This run uses the IHP SG13G2 PDK with a modified .lib file. The gates' delay, capacitance and power values were changed, so the results differ from those of the original IHP SG13G2. The other PDK files (.lef, .gds, wire RC) are unchanged.

File: src/rtl/task_ctrl_unit.sv
// rtl/task_ctrl_unit.sv - per-task lifecycle, priority aging and budget control for the scheduler
module task_ctrl_unit #(
  parameter logic [3:0] TASK_ID      = 4'h9,
  parameter int         PRIO_W       = 8,
  parameter int         HIT_W        = 8,
  parameter int         HIT_INIT     = 128,
  parameter int         AGE_PERIOD   = 10000,
  parameter int         WAIT_TIMEOUT = 0
) (
  input  logic                CLK,
  input  logic                RST,
  input  logic [15:0]         in_op,
  input  logic                op_valid,
  output logic [4+PRIO_W-1:0] out_sorter,
  output logic                out_valid,
  output logic [1:0]          state_o,
  output logic [HIT_W-1:0]    exe_hit_o
);

  typedef enum logic [1:0] {
    ST_READY = 2'b00,
    ST_SUSP  = 2'b01,
    ST_WAIT  = 2'b10,
    ST_TERM  = 2'b11
  } state_e;

  localparam int AGE_W  = (AGE_PERIOD > 1) ? $clog2(AGE_PERIOD) : 1;
  localparam int WAIT_W = (WAIT_TIMEOUT > 1) ? $clog2(WAIT_TIMEOUT) : 1;
  localparam int PRIO_EXT_W = (PRIO_W > 4) ? PRIO_W : 4;
  localparam int HIT_EXT_W  = (HIT_W > 4) ? HIT_W : 4;

  localparam logic [AGE_W-1:0]  AGE_LAST  = AGE_W'(AGE_PERIOD - 1);
  localparam logic [WAIT_W-1:0] WAIT_LAST = WAIT_W'((WAIT_TIMEOUT > 0) ? WAIT_TIMEOUT - 1 : 0);
  localparam logic [PRIO_W-1:0] PRIO_MAX  = '1;

  state_e              state_q, state_d;
  logic [PRIO_W-1:0]   prio_q, prio_d;
  logic [HIT_W-1:0]    hit_q, hit_d;
  logic [AGE_W-1:0]    age_q, age_d;
  logic [WAIT_W-1:0]   wait_q, wait_d;

  logic [3:0]          op_id;
  logic [3:0]          op_code;
  logic [3:0]          op_arg;
  logic                cmd_hit;
  logic                eligible;
  logic [PRIO_EXT_W-1:0] arg_prio;
  logic [HIT_EXT_W-1:0]  arg_hit;
  logic                unused_reserved;

  assign op_id    = in_op[11:8];
  assign op_code  = in_op[7:4];
  assign op_arg   = in_op[3:0];
  assign arg_prio = PRIO_EXT_W'(op_arg);
  assign arg_hit  = HIT_EXT_W'(op_arg);

  // Reserved opcode bits carry no meaning for this block.
  assign unused_reserved = ^in_op[15:12];

  // Commands are accepted for our id or the broadcast id; a terminated task ignores everything.
  assign cmd_hit  = op_valid && ((op_id == TASK_ID) || (op_id == 4'hF)) && (state_q != ST_TERM);
  assign eligible = (state_q == ST_READY) && (hit_q != '0);

  // Next-state: a command hit owns the cycle, so aging and the wait timeout only run on idle cycles.
  always_comb begin
    state_d = state_q;
    prio_d  = prio_q;
    hit_d   = hit_q;
    age_d   = age_q;
    wait_d  = wait_q;
    if (cmd_hit) begin
      case (op_code)
        4'h1: begin
          state_d = ST_READY;
          wait_d  = '0;
        end
        4'h2: state_d = ST_SUSP;
        4'h3: begin
          state_d = ST_WAIT;
          wait_d  = '0;
        end
        4'h4, 4'hC: state_d = ST_TERM;
        4'h5: begin
          prio_d = arg_prio[PRIO_W-1:0];
          age_d  = '0;
        end
        4'h6: hit_d = arg_hit[HIT_W-1:0];
        4'h7, 4'hF: begin
          if (eligible) begin
            hit_d  = hit_q - HIT_W'(1);
            prio_d = '0;
            age_d  = '0;
          end
        end
        default: ;
      endcase
    end else begin
      if (state_q == ST_READY) begin
        if (age_q == AGE_LAST) begin
          age_d = '0;
          if (prio_q != PRIO_MAX) begin
            prio_d = prio_q + PRIO_W'(1);
          end
        end else begin
          age_d = age_q + AGE_W'(1);
        end
      end
      if ((WAIT_TIMEOUT > 0) && (state_q == ST_WAIT)) begin
        if (wait_q == WAIT_LAST) begin
          state_d = ST_READY;
          wait_d  = '0;
        end else begin
          wait_d = wait_q + WAIT_W'(1);
        end
      end
    end
  end

  // Task state registers; reset returns the task to a fresh READY with the initial budget.
  always_ff @(posedge CLK or posedge RST) begin
    if (RST) begin
      state_q <= ST_READY;
      prio_q  <= '0;
      hit_q   <= HIT_W'(HIT_INIT);
      age_q   <= '0;
      wait_q  <= '0;
    end else begin
      state_q <= state_d;
      prio_q  <= prio_d;
      hit_q   <= hit_d;
      age_q   <= age_d;
      wait_q  <= wait_d;
    end
  end

  assign out_valid  = eligible;
  assign out_sorter = eligible ? {TASK_ID, prio_q} : '0;
  assign state_o    = state_q;
  assign exe_hit_o  = hit_q;

endmodule

File: config.mk
export PLATFORM = ihp-sg13g2
export DESIGN_NAME = task_ctrl_unit
export DESIGN_NICKNAME = d
export VERILOG_FILES = /design/src/rtl/task_ctrl_unit.sv
export SDC_FILE = /design/constraint.sdc
export NUM_CORES = 1
export LEC_CHECK = 0
export BUFFER_PORTS_ARGS = -buffer_cell sg13g2_buf_2
export CAP_MARGIN = 20
export CORE_MARGIN = 25
export CORE_UTILIZATION = 35
export DETAILED_ROUTE_END_ITERATION = 6
export LIB_FILES = /design/modified/sg13g2_stdcell_typ_1p20V_25C.lib
export SKIP_CTS_REPAIR_TIMING = 1
export SYNTH_ARGS = -nofsm -noshare
export SYNTH_HDL_FRONTEND = slang
export SYNTH_SLANG_ARGS = --single-unit
File: constraint.sdc
create_clock -name CLK -period 6.36 [get_ports CLK]
set_clock_uncertainty 0.05 [all_clocks]
set_input_delay 1.272 -clock CLK [delete_from_list [all_inputs] [get_ports CLK]]
set_output_delay 1.272 -clock CLK [all_outputs]
set_load 0.05 [all_outputs]
File: ihp-sg13g2_excerpts/config.mk
# From ihp-sg13g2/config.mk (excerpt)
# A value set with ?= is a default, which the design's own settings replace.
export DONT_USE_CELLS += \
sg13g2_lgcp_1 \
sg13g2_sighold \
sg13g2_slgcp_1 \
sg13g2_dfrbp_2
export MIN_ROUTING_LAYER    ?= Metal2
export MAX_ROUTING_LAYER    ?= Metal5
File: ihp-sg13g2_excerpts/tech.lef
# From ihp-sg13g2/lef/sg13g2_tech.lef (excerpt)
LAYER Metal2
  TYPE ROUTING ;
  DIRECTION VERTICAL ;
  PITCH 0.48 ;
  WIDTH 0.20 ;
END Metal2
LAYER Metal3
  TYPE ROUTING ;
  DIRECTION HORIZONTAL ;
  PITCH 0.42 ;
  WIDTH 0.20 ;
END Metal3
LAYER Metal4
  TYPE ROUTING ;
  DIRECTION VERTICAL ;
  PITCH 0.48 ;
  WIDTH 0.20 ;
END Metal4
LAYER Metal5
  TYPE ROUTING ;
  DIRECTION HORIZONTAL ;
  PITCH 0.42 ;
  WIDTH 0.20 ;
END Metal5
# From ihp-sg13g2/lef/sg13g2_stdcell.lef (excerpt)
SITE CoreSite
  CLASS CORE ;
  SIZE 0.48 BY 3.78 ;
END CoreSite
File: ihp-sg13g2_excerpts/setRC.tcl
# From ihp-sg13g2/setRC.tcl (excerpt)
# Resistance in kohm and capacitance in pF, per um of wire. Final timing uses extracted values instead.
set_layer_rc -layer Metal2 -resistance 2.53519E-03 -capacitance 1.69121E-04
set_layer_rc -layer Metal3 -resistance 1.54329E-03 -capacitance 1.82832E-04
set_layer_rc -layer Metal4 -resistance 6.31424E-04 -capacitance 1.66454E-04
set_layer_rc -layer Metal5 -resistance 6.84051E-04 -capacitance 8.57431E-05
set_wire_rc -signal -resistance 2.07259E-03 -capacitance 1.73072E-04
set_wire_rc -clock -resistance 2.48603E-03 -capacitance 1.44812E-04
File: ihp-sg13g2_excerpts/modified/cells.lib
/* modified .lib: these are not the original PDK's values */
/* An excerpt, not the whole library; the values are the modified ones that the flow read. It holds,
   for a selection of cell families, the type with the most instances after synthesis of the first
   run. It also covers part of the worst setup path after synthesis of the first run. Delay tables
   are given for some arcs of that path, cut to the rows and columns near its slews and loads. The
   other tables are samples, cut to their first index points. Everything else is left out. */
/* /design/modified/sg13g2_stdcell_typ_1p20V_25C.lib (modified) */
library (sg13g2_stdcell_typ_1p20V_25C) {
  delay_model : table_lookup;
  capacitive_load_unit (1,pf);
  leakage_power_unit : "1pW";
  time_unit : "1ns";
  voltage_unit : "1V";
  nom_voltage : 1.2;
  power_lut_template (POWER_7x7ds1) {
    variable_1 : input_transition_time;
    variable_2 : total_output_net_capacitance;
  }
  lu_table_template (TIMING_DELAY_7x7ds1) {
    variable_1 : input_net_transition;
    variable_2 : total_output_net_capacitance;
  }
  power_lut_template (passive_POWER_7x1ds1) {
    variable_1 : input_transition_time;
  }
  cell (sg13g2_a21oi_1) {
    area : 9.072;
    cell_leakage_power : 128.214;
    pin (Y) {
      direction : "output";
      function : "!((A1*A2)+B1)";
      max_capacitance : 0.3;
      timing () {
        related_pin : "A1";
        timing_sense : negative_unate;
        timing_type : combinational;
        cell_rise (TIMING_DELAY_7x7ds1) {
          index_1 ("0.0186, 0.0966, 0.174");
          index_2 ("0.001, 0.0234");
          values ( \
            "0.0581686, 0.221592", \
            "0.0900833, 0.261841", \
            "0.107553, 0.29568" \
          );
        }
      }
      internal_power () {
        related_pin : "B1";
        rise_power (POWER_7x7ds1) {
          index_1 ("0.0186, 0.0966, 0.174");
          index_2 ("0.001, 0.0234");
          values ( \
            "0.0034615, 0.00415215", \
            "0.00336975, 0.00376802", \
            "0.00360745, 0.00364986" \
          );
        }
      }
    }
    pin (A1) {
      direction : "input";
      capacitance : 0.00334545;
    }
    pin (A2) {
      direction : "input";
      capacitance : 0.00338493;
    }
    pin (B1) {
      direction : "input";
      capacitance : 0.0031949;
    }
  }
  cell (sg13g2_and2_1) {
    area : 9.072;
    cell_leakage_power : 83.9421;
    pin (X) {
      direction : "output";
      function : "(A*B)";
      max_capacitance : 0.3;
      timing () {
        related_pin : "B";
        timing_sense : positive_unate;
        timing_type : combinational;
        cell_rise (TIMING_DELAY_7x7ds1) {
          index_1 ("0.6408, 1.263");
          index_2 ("0.0234, 0.039, 0.0648, 0.108");
          values ( \
            "0.358782, 0.414887, 0.508036, 0.663205", \
            "0.446803, 0.505112, 0.598152, 0.753064" \
          );
        }
      }
    }
    pin (A) {
      direction : "input";
      capacitance : 0.00269511;
    }
    pin (B) {
      direction : "input";
      capacitance : 0.00268829;
    }
  }
  cell (sg13g2_buf_1) {
    area : 7.2576;
    cell_leakage_power : 132.38;
    pin (X) {
      direction : "output";
      function : "A";
      max_capacitance : 0.3;
    }
    pin (A) {
      direction : "input";
      capacitance : 0.00321401;
    }
  }
  cell (sg13g2_buf_8) {
    area : 23.5872;
    pin (X) {
      direction : "output";
      function : "A";
      max_capacitance : 2.4;
      timing () {
        related_pin : "A";
        timing_sense : positive_unate;
        timing_type : combinational;
        cell_fall (TIMING_DELAY_7x7ds1) {
          index_1 ("0.0186, 0.0966");
          index_2 ("0.001, 0.1872");
          values ( \
            "0.0876267, 0.178732", \
            "0.139275, 0.232062" \
          );
        }
      }
    }
    pin (A) {
      direction : "input";
      capacitance : 0.0121634;
    }
  }
  cell (sg13g2_dfrbpq_1) {
    area : 48.9888;
    cell_leakage_power : 285.889;
    pin (Q) {
      direction : "output";
      function : "IQ";
      max_capacitance : 0.3;
      timing () {
        related_pin : "CLK";
        timing_sense : non_unate;
        timing_type : rising_edge;
        cell_rise (TIMING_DELAY_7x7ds1) {
          index_1 ("0.0186, 0.0966");
          index_2 ("0.039, 0.0648, 0.108");
          values ( \
            "0.410552, 0.52195, 0.70724", \
            "0.469858, 0.580701, 0.766114" \
          );
        }
      }
    }
    pin (CLK) {
      direction : "input";
      capacitance : 0.00271429;
      internal_power () {
        rise_power (passive_POWER_7x1ds1) {
          index_1 ("0.0186, 0.0966");
          values ( \
            "0.015576, 0.0150313" \
          );
        }
      }
    }
    pin (D) {
      direction : "input";
      capacitance : 0.00139123;
    }
    pin (RESET_B) {
      direction : "input";
      capacitance : 0.00498493;
    }
    ff (IQ,IQN) {
      clear : "RESET_B'";
      clocked_on : "CLK";
      next_state : "D";
    }
  }
  cell (sg13g2_inv_1) {
    area : 5.4432;
    cell_leakage_power : 42.2121;
    pin (Y) {
      direction : "output";
      function : "!(A)";
      max_capacitance : 0.3;
      timing () {
        related_pin : "A";
        timing_sense : negative_unate;
        timing_type : combinational;
        cell_rise (TIMING_DELAY_7x7ds1) {
          index_1 ("0.0186, 0.0966, 0.174");
          index_2 ("0.001, 0.0234, 0.039");
          values ( \
            "0.0329035, 0.135835, 0.205019", \
            "0.0637334, 0.203806, 0.275747", \
            "0.0791349, 0.257648, 0.337979" \
          );
        }
      }
    }
    pin (A) {
      direction : "input";
      capacitance : 0.00338359;
    }
  }
  cell (sg13g2_mux2_1) {
    area : 18.144;
    cell_leakage_power : 211.852;
    pin (X) {
      direction : "output";
      function : "(!S*A0)+(S*A1)";
      max_capacitance : 0.3;
      timing () {
        related_pin : "A0";
        timing_sense : positive_unate;
        timing_type : combinational;
        cell_rise (TIMING_DELAY_7x7ds1) {
          index_1 ("0.0186, 0.0966");
          index_2 ("0.001, 0.0234, 0.039");
          values ( \
            "0.12131, 0.229746, 0.297905", \
            "0.17584, 0.284787, 0.353095" \
          );
        }
      }
    }
    pin (A0) {
      direction : "input";
      capacitance : 0.00397619;
    }
    pin (A1) {
      direction : "input";
      capacitance : 0.00412499;
    }
    pin (S) {
      direction : "input";
      capacitance : 0.00722194;
    }
  }
  cell (sg13g2_nand3_1) {
    area : 9.072;
    cell_leakage_power : 86.313;
    pin (Y) {
      direction : "output";
      function : "!(A*B*C)";
      max_capacitance : 0.3;
      timing () {
        related_pin : "A";
        timing_sense : negative_unate;
        timing_type : combinational;
        cell_rise (TIMING_DELAY_7x7ds1) {
          index_1 ("0.0186, 0.0966, 0.174");
          index_2 ("0.001, 0.0234");
          values ( \
            "0.035866, 0.125142", \
            "0.0690119, 0.185315", \
            "0.0854595, 0.233132" \
          );
        }
      }
    }
    pin (A) {
      direction : "input";
      capacitance : 0.00423326;
    }
    pin (B) {
      direction : "input";
      capacitance : 0.00442395;
    }
    pin (C) {
      direction : "input";
      capacitance : 0.00437938;
    }
  }
  cell (sg13g2_nor2_1) {
    area : 7.2576;
    cell_leakage_power : 59.7049;
    pin (Y) {
      direction : "output";
      function : "!(A+B)";
      max_capacitance : 0.3;
      timing () {
        related_pin : "B";
        timing_sense : negative_unate;
        timing_type : combinational;
        cell_rise (TIMING_DELAY_7x7ds1) {
          index_1 ("0.0186, 0.0966");
          index_2 ("0.0234, 0.039, 0.0648, 0.108");
          values ( \
            "0.251826, 0.386966, 0.609275, 0.981657", \
            "0.304782, 0.440072, 0.663237, 1.03625" \
          );
        }
      }
    }
    pin (A) {
      direction : "input";
      capacitance : 0.00462183;
    }
    pin (B) {
      direction : "input";
      capacitance : 0.00443697;
    }
  }
  cell (sg13g2_o21ai_1) {
    area : 9.072;
    cell_leakage_power : 151.968;
    pin (Y) {
      direction : "output";
      function : "!((A1+A2)*B1)";
      max_capacitance : 0.3;
      timing () {
        related_pin : "A1";
        timing_sense : negative_unate;
        timing_type : combinational;
        cell_rise (TIMING_DELAY_7x7ds1) {
          index_1 ("0.0186, 0.0966");
          index_2 ("0.001, 0.0234, 0.039");
          values ( \
            "0.0782046, 0.261644, 0.387251", \
            "0.111558, 0.299557, 0.425496" \
          );
        }
      }
      internal_power () {
        related_pin : "B1";
        rise_power (POWER_7x7ds1) {
          index_1 ("0.0186, 0.0966");
          index_2 ("0.001, 0.0234");
          values ( \
            "0.00189875, 0.00247455", \
            "0.0017268, 0.00220992" \
          );
        }
      }
    }
    pin (A1) {
      direction : "input";
      capacitance : 0.00350641;
    }
    pin (A2) {
      direction : "input";
      capacitance : 0.00347422;
    }
    pin (B1) {
      direction : "input";
      capacitance : 0.00333802;
    }
  }
  cell (sg13g2_or3_1) {
    area : 12.7008;
    cell_leakage_power : 126.8;
    pin (X) {
      direction : "output";
      function : "(A+B+C)";
      max_capacitance : 0.3;
      timing () {
        related_pin : "A";
        timing_sense : positive_unate;
        timing_type : combinational;
        cell_rise (TIMING_DELAY_7x7ds1) {
          index_1 ("0.0186, 0.0966, 0.174");
          index_2 ("0.001, 0.0234, 0.039");
          values ( \
            "0.0865056, 0.177144, 0.235715", \
            "0.141292, 0.232459, 0.290977", \
            "0.17854, 0.27117, 0.329637" \
          );
        }
      }
    }
    pin (A) {
      direction : "input";
      capacitance : 0.00308713;
    }
    pin (B) {
      direction : "input";
      capacitance : 0.00300788;
    }
    pin (C) {
      direction : "input";
      capacitance : 0.00285967;
    }
  }
  cell (sg13g2_tielo) {
    area : 7.2576;
    cell_leakage_power : 60.1619;
    pin (L_LO) {
      direction : "output";
      function : "0";
    }
  }
  cell (sg13g2_xnor2_1) {
    area : 14.5152;
    cell_leakage_power : 159.709;
    pin (Y) {
      direction : "output";
      function : "!(A^B)";
      max_capacitance : 0.3;
      timing () {
        related_pin : "A";
        timing_sense : non_unate;
        timing_type : combinational;
        cell_rise (TIMING_DELAY_7x7ds1) {
          index_1 ("0.0186, 0.0966, 0.174");
          index_2 ("0.001, 0.0234, 0.039");
          values ( \
            "0.0739787, 0.253524, 0.375832", \
            "0.111435, 0.297273, 0.420075", \
            "0.134704, 0.335059, 0.458922" \
          );
        }
      }
    }
    pin (A) {
      direction : "input";
      capacitance : 0.0059591;
    }
    pin (B) {
      direction : "input";
      capacitance : 0.00539361;
    }
  }
}
(results with the modified .lib)
### The excerpt's cells in the synthesized netlist of the first run

Instances and area
* o21ai_1: number 37, area 335.7 µm²
* dfrbpq_1: number 32, area 1567.6 µm²
* a21oi_1: number 27, area 244.9 µm²
* nor2_1: number 18, area 130.6 µm²
* inv_1: number 18, area 98.0 µm²
* and2_1: number 13, area 117.9 µm²
* nand3_1: number 13, area 117.9 µm²
* buf_1: number 7, area 50.8 µm²
* or3_1: number 5, area 63.5 µm²
* buf_8: number 3, area 70.8 µm²
* xnor2_1: number 2, area 29.0 µm²
* mux2_1: number 1, area 18.1 µm²
* tielo: number 1, area 7.3 µm²
* other types (18): number 70, area 756.5 µm²
* all cells: number 247, area 3608.8 µm²

### Cell delays on the worst setup path before layout of the first run

Ideal clock, no wire load.

* path type: reg-to-output
* launch clock arrival: 0.0000 ns

Arc by arc
* dfrbpq_1: pins CLK->Q, edge in and out rise->rise, slew at the input 0.0000 ns, output load 0.0779 pF, arc delay 0.5643 ns
* nor4_2: pins A->Y, edge in and out rise->fall, slew at the input 0.4987 ns, output load 0.0149 pF, arc delay 0.2630 ns
* and4_1: pins C->X, edge in and out fall->fall, slew at the input 0.1895 ns, output load 0.0120 pF, arc delay 0.2240 ns
* buf_8: pins A->X, edge in and out fall->fall, slew at the input 0.0682 ns, output load 0.0323 pF, arc delay 0.1360 ns
* nor2_1: pins B->Y, edge in and out fall->rise, slew at the input 0.0406 ns, output load 0.0648 pF, arc delay 0.6240 ns
* and2_1: pins B->X, edge in and out rise->rise, slew at the input 0.8089 ns, output load 0.0500 pF, arc delay 0.4790 ns

* arrival time: 2.2903 ns
* required time: 5.0380 ns
* path slack: 2.7477 ns

(results with the modified .lib)
==> results.json, run 1 <==
{
  "grt.total_usage_pct": 4.17,
  "hold_depth": 2,
  "worstMarginPinSlew_ns": 0.564,
  "synth_top_area_share_pct": 43.4,
  "irDropWorstVdd_mv": 1.37,
  "ys_types": 31,
  "fin_tns_setup_ns": 0,
  "grt_pass1_vias": 1828,
  "dr.pass1.iters": 4,
  "cts_tree": "built",
  "drtIter0Drc": 98,
  "yosysWarnings": 1,
  "setup_violations": 0,
  "initial_utilization_pct": 36.4,
  "critPathKind": "reg -> out",
  "ys_seq_area_share_pct": 43.4,
  "cts_buffer_depth": 2,
  "netlist_area_mm2": 0.00361,
  "fmax_ghz": 0.268,
  "critPathMaxFanout": 8,
  "dieArea_mm2": 0.0230,
  "die_h_um": 152,
  "cap_violations": 0,
  "total_power_w": 0.000651,
  "drc": 0,
  "critPathRequiredTime_ns": 5.04,
  "yosysTopAreaCell": "dfrbpq_1",
  "final-seq-area_mm2": 0.00157,
  "fillers": 633,
  "core_mm2": 0.00991,
  "multi_input_area_mm2": 0.00174,
  "wl_per_cell_um": 23.7,
  "syn_inst": 247,
  "place.gp.congestion": 0.518,
  "power.density_cell_area_mw_per_mm2": 165,
  "rr_worst_depth": 6,
  "io_buffers": 35,
  "hold_path.class": "reg -> reg",
  "grt_max_degree": 9,
  "cts.reportedPaths.clkPinSlew_ns": 0.06,
  "dieWidth_um": 152,
  "dpl.hpwl_um": 5390,
  "worstSetupStartpointType": "register",
  "grt_antenna_before_repair": 0,
  "layout_min_cycle_time_ns": 3.73,
  "status": "finished clean",
  "fin_crit_sh_pct": 58.6,
  "syn_area_per_cell_um2": 14.6,
  "ios": 42,
  "clock-root-buffer": "buf_4",
  "n_antenna_cell": 0,
  "cts_inserted_buffers": 9,
  "nWellTaps": 0,
  "routed_wl_um": 6820,
  "arrival_ns": 2.41,
  "nets": 309,
  "max_slew_margin_pct": 77.5,
  "ys_seq_elements": 32,
  "rsz0062_at_grt": "false",
  "clock_latency_ns": 0.35,
  "row_count": 26,
  "hold_violations": 0,
  "gr-total-overflow": 0,
  "grt_pass1_wl_um": 11000,
  "areaGrowthSynthToFinish_pct": 9.55,
  "fanout_violations": 0,
  "slew_violations": 0,
  "cts.sinks": 32,
  "via_per_inst": 6.17,
  "num_vias": 1776,
  "crit_path_end_kind": "output pin",
  "p_leak_nw": 394,
  "drive_above_1_share_pct": 17.0,
  "postRouteAntennaNets": 0,
  "cts_max_level": 3,
  "yosys-top-cells-area": "dfrbpq_1 43%, o21ai_1 9.3%, a21oi_1 6.8%"
}
## per-layer routing
layer / routed length, µm / part of all wire (%) / up-vias / track usage, %
Metal3: 3200 / 47 / 18 / 7.00
Metal1: - / - / 960 / -
Metal4: 74 / 1.1 / 0 / 0
Metal5: 0 / 0 / - / 0
Metal2: 3540 / 52 / 798 / 9.98
## final timing paths
kind / startpoint / end / slack (ns)
max in group asynchronous: RST / exe_hit_o[5]$_DFFE_PP0P_ / 4.02
min in group asynchronous: RST / age_q[1]$_DFFE_PP0P_ / 1.54
hold / removal: prio_q[3]$_DFFE_PP0P_ / prio_q[3]$_DFFE_PP0P_ / 0.42
hold reg to reg: prio_q[3]$_DFFE_PP0P_ / prio_q[3]$_DFFE_PP0P_ / 0.42
setup reg to reg: exe_hit_o[0]$_DFFE_PP0P_ / prio_q[0]$_DFFE_PP0P_ / 3.57
setup / recovery: exe_hit_o[0]$_DFFE_PP0P_ / out_sorter[3] / 2.63
## power by group
part,internal (W),switching (W)
combinational,0.0000327,0.0000479
clock,0.0000642,0.0000479
sequential,0.000432,0.0000251
total,0.000529,0.000121
## metrics by stage
step	hold WS (ns)	setup WS (ns)	std cells	utilization, %	instance area (µm²)
finish	0.422	2.63	288	39.9	3950
global route	0.448	2.43	288	39.9	3950
CTS	0.423	2.61	288	39.9	3950
detailed placement	0.400	2.61	279	38.6	3820
global placement	0.399	2.65	279	38.6	3820
floorplan	0.366	2.75	248	-	3620
## sequential cells by signal, summed over array words and instances (netlist names)
| signal | flops |
|---|---|
| age_q | 14 |
| exe_hit_o | 8 |
| prio_q | 8 |
| state_o | 2 |
## synth_stat cells
| library cell | count |
|---|---|
| and4_1 | 3 |
| buf_1 | 7 |
| nor2_1 | 18 |
| xnor2_1 | 2 |
| nand4_1 | 5 |
| tielo | 1 |
| nand3b_1 | 1 |
| or3_1 | 5 |
| and3_1 | 4 |
| buf_2 | 2 |
| nand2b_1 | 7 |
| or2_1 | 4 |
| xor2_1 | 2 |
| and4_2 | 1 |
| nand2_1 | 12 |
| nor3_1 | 11 |
| and2_1 | 13 |
| inv_1 | 18 |
| dfrbpq_1 | 32 |
| a21o_1 | 5 |
| o21ai_1 | 37 |
| a21oi_2 | 3 |
| a21oi_1 | 27 |
| nor4_2 | 1 |
| a221oi_1 | 1 |
| nand3_1 | 13 |
| a22oi_1 | 2 |
| mux2_1 | 1 |
| nor4_1 | 2 |
| buf_4 | 4 |
| buf_8 | 3 |
## final cells by class
type / count / share of cell area, %
inverters: 18 / 2.48
flip-flops and latches: 32 / 39.7
multi-input cells: 180 / 44.0
repair buffers: 47 / 10.2
clock buffers: 9 / 3.30
tie cells: 2 / 0.367
## placed cells by master (no fill, tap or decap), drive strengths merged, types with 11 or more instances in the layout
master	n
nand3	13
nor2	18
nor3	11
buf	56
and2	13
dfrbpq	32
nand2	12
a21oi	30
inv	18
o21ai	37
## worst max-delay path, stage by stage (launching register included)
cell      delay, ns
dfrbpq_1       0.41
nor4_2         0.43
and4_1         0.53
nor2_1         0.30
and2_1         0.18
buf_2          0.20
## cells by family after synthesis
group | share of synthesized area, %
simple gates | 26.0
compound gates | 20.1
buf+inv | 8.20
flops | 43.4
xor+xnor | 1.61
mux | 0.503
other cells | 0.201
Power figures use the tool's default switching activity.
==> run 2: changes to the inputs <==
--- a/config.mk
+++ b/config.mk
@@ -5,6 +5,7 @@
 export SDC_FILE = /design/constraint.sdc
 export NUM_CORES = 1
 export LEC_CHECK = 0
+export ABC_AREA = 1
 export BUFFER_PORTS_ARGS = -buffer_cell sg13g2_buf_2
 export CAP_MARGIN = 20
 export CORE_MARGIN = 25
==> constraint.sdc (replaced) <==
create_clock -name CLK -period 3.43 [get_ports CLK]
set_clock_uncertainty 0.05 [all_clocks]
set_input_delay 0.686 -clock CLK [delete_from_list [all_inputs] [get_ports CLK]]
set_output_delay 0.686 -clock CLK [all_outputs]
set_load 0.05 [all_outputs]
(results with the modified .lib)
==> run 2 against run 1 <==
Via count rose by 9.1%. Critical path depth rose by 4. Count of clock-buffer cells in the layout did not move. Sequential share of layout area fell by 1.9 points. Critical path type unchanged. Highest routed layer unchanged.
==> results.json, run 2 <==
{
  "initial_utilization_pct": 36.4,
  "dieArea_mm2": 0.0229,
  "max_slew_margin_pct": 84.7,
  "cts_buffer_depth": 2,
  "critPathMaxFanout": 8,
  "hold_violations": 0,
  "ys_seq_area_share_pct": 43.5,
  "rr_worst_depth": 11,
  "grt_pass1_vias": 2000,
  "power.density_cell_area_mw_per_mm2": 366,
  "synthFlopType": "dfrbpq_1",
  "clock-root-buffer": "buf_4",
  "worstSetupStartpointType": "register",
  "critPathRequiredTime_ns": 2.69,
  "layout_min_cycle_time_ns": 3.28,
  "io_buffers": 35,
  "p_leak_nw": 375,
  "gr-total-overflow": 0,
  "final_util_pct": 41.9,
  "top_register": "age_q",
  "cts_max_level": 3,
  "wl_per_cell_um": 21.5,
  "hold_depth": 2,
  "routed_wl_um": 7250,
  "fin_area_mm2": 0.00415,
  "setup_violations": 0,
  "r2r-end": "prio_q[1]$_DFFE_PP0P_",
  "fin_tns_setup_ns": 0,
  "synth.top_cells.by_count": "56 x nand2_1, 39 x inv_1, 32 x dfrbpq_1",
  "arrival_ns": 2.55,
  "yosysMostFrequentCell": "nand2_1",
  "irDropWorstVdd_mv": 3.46,
  "dpl.hpwl_um": 5560,
  "reg2reg_from": "exe_hit_o[1]$_DFFE_PP0P_",
  "nets": 358,
  "ios": 42,
  "largest_reg_flops": 14,
  "num_vias": 1937,
  "postRouteAntennaNets": 0,
  "drive_above_1_share_pct": 17.8,
  "reg2reg_slack_ns": 0.57,
  "grt_max_degree": 9,
  "placed_cells": 324,
  "yosys-top-cells-area": "dfrbpq_1 44%, nand2_1 11%, a21oi_1 7.3%",
  "fin_crit_sh_pct": 95.7,
  "grt_pass1_wl_um": 11500,
  "syn_area_per_cell_um2": 13.0,
  "n_antenna_cell": 0,
  "mostFrequentLayoutCell": "nand2_1",
  "die_h_um": 151,
  "final-seq-area_mm2": 0.00157,
  "dr.pass1.iters": 4,
  "cts.sinks": 32,
  "fmax_ghz": 0.305,
  "place.gp.congestion": 0.482,
  "crit_path_end_kind": "output pin",
  "areaGrowthSynthToFinish_pct": 15.3,
  "dieWidth_um": 151,
  "netlist_area_mm2": 0.00360,
  "slew_violations": 0,
  "min_to": "age_q[8]$_DFFE_PP0P_",
  "fillers": 663,
  "drc": 0,
  "clock_latency_ns": 0.36,
  "core_mm2": 0.00991,
  "synth_top_area_share_pct": 43.5,
  "critPathKind": "reg -> out",
  "ys_seq_elements": 32,
  "hold_path.class": "reg -> reg",
  "multi_input_area_mm2": 0.00172,
  "final_cell_mix": "56 x nand2_1, 39 x inv_1, 37 x buf_2",
  "syn_inst": 278,
  "yosysWarnings": 1,
  "fanout_violations": 0,
  "worstHoldStart": "age_q[8]$_DFFE_PP0P_",
  "worstMarginPinSlew_ns": 0.384,
  "via_per_inst": 5.75,
  "final_cells": 337,
  "drtIter0Drc": 80,
  "status": "finished clean",
  "grt.total_usage_pct": 4.32,
  "place_area_mm2": 0.00398,
  "cts.reportedPaths.clkPinSlew_ns": 0.05,
  "grt_antenna_before_repair": 0,
  "nWellTaps": 0,
  "row_count": 26,
  "cap_violations": 0,
  "cts_tree": "built",
  "yosysTopAreaCell": "dfrbpq_1",
  "cts_inserted_buffers": 9,
  "ys_types": 24
}
## run 2: cell count changes after synthesis, moves of 6 or more
cell,delta
o21ai_1,-9
nand2b_1,-6
and2_1,-13
nor2_1,+6
nand2_1,+44
nor3_1,-9
nor2b_1,+6
inv_1,+21
nand3_1,+8
## run 2: report_power, final
group / switching [W] / internal, W
clock network: 0.0000935 / 0.000119
registers: 0.0000564 / 0.000865
logic: 0.000244 / 0.000140
## run 2: logic make-up after synthesis
logic type	synth area share, %
DFF	43.5
and+or+nand+nor	28.9
other	0.202
buffers and inverters	8.61
xor gates and xnor gates	3.22
AOI/OAI and AO/OA	15.6
## run 2: how the worst max path moves through the flow
stage                             startpoint        endpoint  slack [ns]  cells past startpoint
floorplan           exe_hit_o[0]$_DFFE_PP0P_  out_sorter[11]        0.03                      7
global placement    exe_hit_o[0]$_DFFE_PP0P_   out_sorter[0]        0.30                      8
detailed placement  exe_hit_o[0]$_DFFE_PP0P_   out_sorter[0]        0.26                      8
CTS                 exe_hit_o[0]$_DFFE_PP0P_   out_sorter[0]       -0.15                      8
global route        exe_hit_o[1]$_DFFE_PP0P_   out_sorter[0]       -0.05                      9
finish              exe_hit_o[1]$_DFFE_PP0P_   out_sorter[0]        0.15                      9
## run 2: per-layer routing
layer,up-vias,GRT usage (%),routed length [µm]
Metal3,21,6.75,3050
Metal2,877,11.0,4110
Metal4,0,0,88
Metal5,-,0,0
Metal1,1039,-,-
## run 2: worst max-delay path, cell delays in order (launching register included)
cell and delay (ns):
dfrbpq_1 0.36, nor2_2 0.20, nand4_1 0.23, buf_2 0.20
nor2_2 0.16, nand3_1 0.29, nand2_1 0.18, buf_4 0.25
nor2_1 0.10, buf_2 0.22
## run 2: per-stage QoR
step / worst slack (ns) / hold slack [ns] / total power, W
finish: 0.147 / 0.453 / 0.00152
global route: -0.0546 / 0.488 / 0.00158
CTS: -0.148 / 0.460 / 0.00152
detailed placement: 0.264 / 0.432 / 0.00131
global placement: 0.305 / 0.429 / 0.00130
floorplan: 0.0335 / 0.380 / 0.00121
## run 2: cell type report
class                   instances  share of cell area, %
flip-flops and latches         32                   37.8
repair buffers                 58                   11.9
inverters                      41                   5.46
multi-input cells             195                   41.3
tie cells                       2                  0.349
clock buffers                   9                   3.15
==> run 3: changes to the inputs <==
--- a/config.mk
+++ b/config.mk
@@ -5,9 +5,7 @@
 export SDC_FILE = /design/constraint.sdc
 export NUM_CORES = 1
 export LEC_CHECK = 0
-export ABC_AREA = 1
 export BUFFER_PORTS_ARGS = -buffer_cell sg13g2_buf_2
-export CAP_MARGIN = 20
 export CORE_MARGIN = 25
 export CORE_UTILIZATION = 35
 export DETAILED_ROUTE_END_ITERATION = 6
(results with the modified .lib)
==> run 3 against run 2 <==
Non-clock buffer count shrank 9. Sequential cell count is the same. Utilization is 1.9 points lower. Total power shrank 20%. Worst setup slack improved by 0.097 ns. Sequential share of layout area grew 1.7 points. Largest power group unchanged.
==> results.json, run 3 (synthesis gave the netlist of run 1 again) <==
{
  "dpl.hpwl_um": 5460,
  "place_area_mm2": 0.00384,
  "dieWidth_um": 152,
  "arrival_ns": 2.45,
  "io_buffers": 35,
  "critPathKind": "reg -> out",
  "layout_min_cycle_time_ns": 3.19,
  "grt_antenna_before_repair": 0,
  "rsz0062_at_grt": "false",
  "grt_pass1_wl_um": 11500,
  "cts.reportedPaths.clkPinSlew_ns": 0.06,
  "grt_max_degree": 9,
  "status": "finished clean",
  "core_mm2": 0.00991,
  "cap_violations": 0,
  "critPathRequiredTime_ns": 2.69,
  "die_h_um": 152,
  "slew_violations": 0,
  "irDropWorstVdd_mv": 2.19,
  "worstSetupStartpointType": "register",
  "fin_tns_setup_ns": 0,
  "postRouteAntennaNets": 0,
  "cts_buffer_depth": 2,
  "routed_wl_um": 7050,
  "clock-root-buffer": "buf_4",
  "cts_inserted_buffers": 9,
  "nWellTaps": 0,
  "power.density_cell_area_mw_per_mm2": 305,
  "cpMaxStageDelayCell": "and4_1",
  "hold_violations": 0,
  "worstHoldStart": "prio_q[3]$_DFFE_PP0P_",
  "fanout_violations": 0,
  "critPathMaxFanout": 8,
  "worstMarginPinSlew_ns": 0.466,
  "nets": 311,
  "n_antenna_cell": 0,
  "cts_max_level": 3,
  "reg2reg_from": "exe_hit_o[0]$_DFFE_PP0P_",
  "reg2reg_slack_ns": 0.62,
  "fin_area_mm2": 0.00397,
  "dr.pass1.iters": 4,
  "wl_per_cell_um": 24.3,
  "drc": 0,
  "place.gp.congestion": 0.510,
  "num_vias": 1839,
  "fmax_ghz": 0.314,
  "cts.sinks": 32,
  "min_to": "prio_q[3]$_DFFE_PP0P_",
  "final_cell_mix": "37 x o21ai_1, 35 x buf_2, 32 x dfrbpq_1",
  "worst_path_largest_cell_delay_ns": 0.54,
  "crit_path_end_kind": "output pin",
  "cts_tree": "built",
  "grt_pass1_vias": 1826,
  "setup_violations": 0,
  "rr_worst_depth": 7,
  "drtIter0Drc": 100,
  "p_leak_nw": 394,
  "r2r-end": "age_q[6]$_DFFE_PP0P_",
  "hold_path.class": "reg -> reg",
  "dieArea_mm2": 0.0230,
  "clock_latency_ns": 0.35,
  "top_register": "age_q",
  "areaGrowthSynthToFinish_pct": 9.95,
  "hold_depth": 2,
  "worstPathCellList": "nor4_2 -> and4_1 -> nor2_1 -> and2_1 -> buf_2",
  "ios": 42,
  "initial_utilization_pct": 36.4,
  "grt.total_usage_pct": 4.34,
  "mostFrequentLayoutCell": "o21ai_1",
  "largest_reg_flops": 14,
  "max_slew_margin_pct": 81.4,
  "via_per_inst": 6.34,
  "drive_above_1_share_pct": 16.9,
  "fin_crit_sh_pct": 92.9,
  "gr-total-overflow": 0,
  "row_count": 26
}
-- run 3: worst max path at each step --
| stage | slack (ns) | to | start | depth (start not counted) |
|---|---|---|---|---|
| after global placement | 0.70 | out_sorter[0] | exe_hit_o[0]$_DFFE_PP0P_ | 5 |
| after global routing | 0.05 | out_sorter[0] | exe_hit_o[0]$_DFFE_PP0P_ | 5 |
| after detailed placement | 0.64 | out_sorter[3] | exe_hit_o[0]$_DFFE_PP0P_ | 5 |
| final | 0.24 | out_sorter[3] | exe_hit_o[0]$_DFFE_PP0P_ | 5 |
| after CTS | 0.22 | out_sorter[4] | exe_hit_o[0]$_DFFE_PP0P_ | 5 |
| after floorplan | 0.40 | out_sorter[0] | exe_hit_o[0]$_DFFE_PP0P_ | 5 |
-- run 3: routing by layer --
metal	GRT usage, %	part of all wire, %	wire length (µm)
Metal5	0	0	0
Metal4	0	2.0	140
Metal3	7.18	47	3340
Metal2	10.5	51	3560
-- run 3: per-stage QoR --
step / total power [W] / instances / worst slack, ns / hold slack, ns / util (%)
2_1_floorplan: 0.000979 / 248 / 0.404 / 0.366 / -
3_3_place_gp: 0.00101 / 281 / 0.695 / 0.404 / 38.7
3_5_place_dp: 0.00101 / 281 / 0.642 / 0.402 / 38.7
4_1_cts: 0.00122 / 290 / 0.218 / 0.424 / 40.1
5_1_grt: 0.00126 / 290 / 0.0485 / 0.458 / 40.1
6_report: 0.00121 / 290 / 0.244 / 0.420 / 40.1
-- run 3: critical path: cells and delay by family (launching register included) --
kind,cells,cell delay [ns]
buf+inv,1,0.20
simple gates,4,1.48
flops,1,0.42
-- run 3: area by class of cell --
cell class / count / area [µm²]
fill: 634 / 5940
clock buffer: 9 / 131
inverter: 18 / 98.0
sequential: 32 / 1570
tie: 2 / 14.5
timing repair buffer: 49 / 419
multi-input combinational: 180 / 1740
-- run 3: where the power goes --
group,internal (W),switching (W)
registers,0.000802,0.0000467
logic,0.0000607,0.0000900
clock network,0.000119,0.0000904
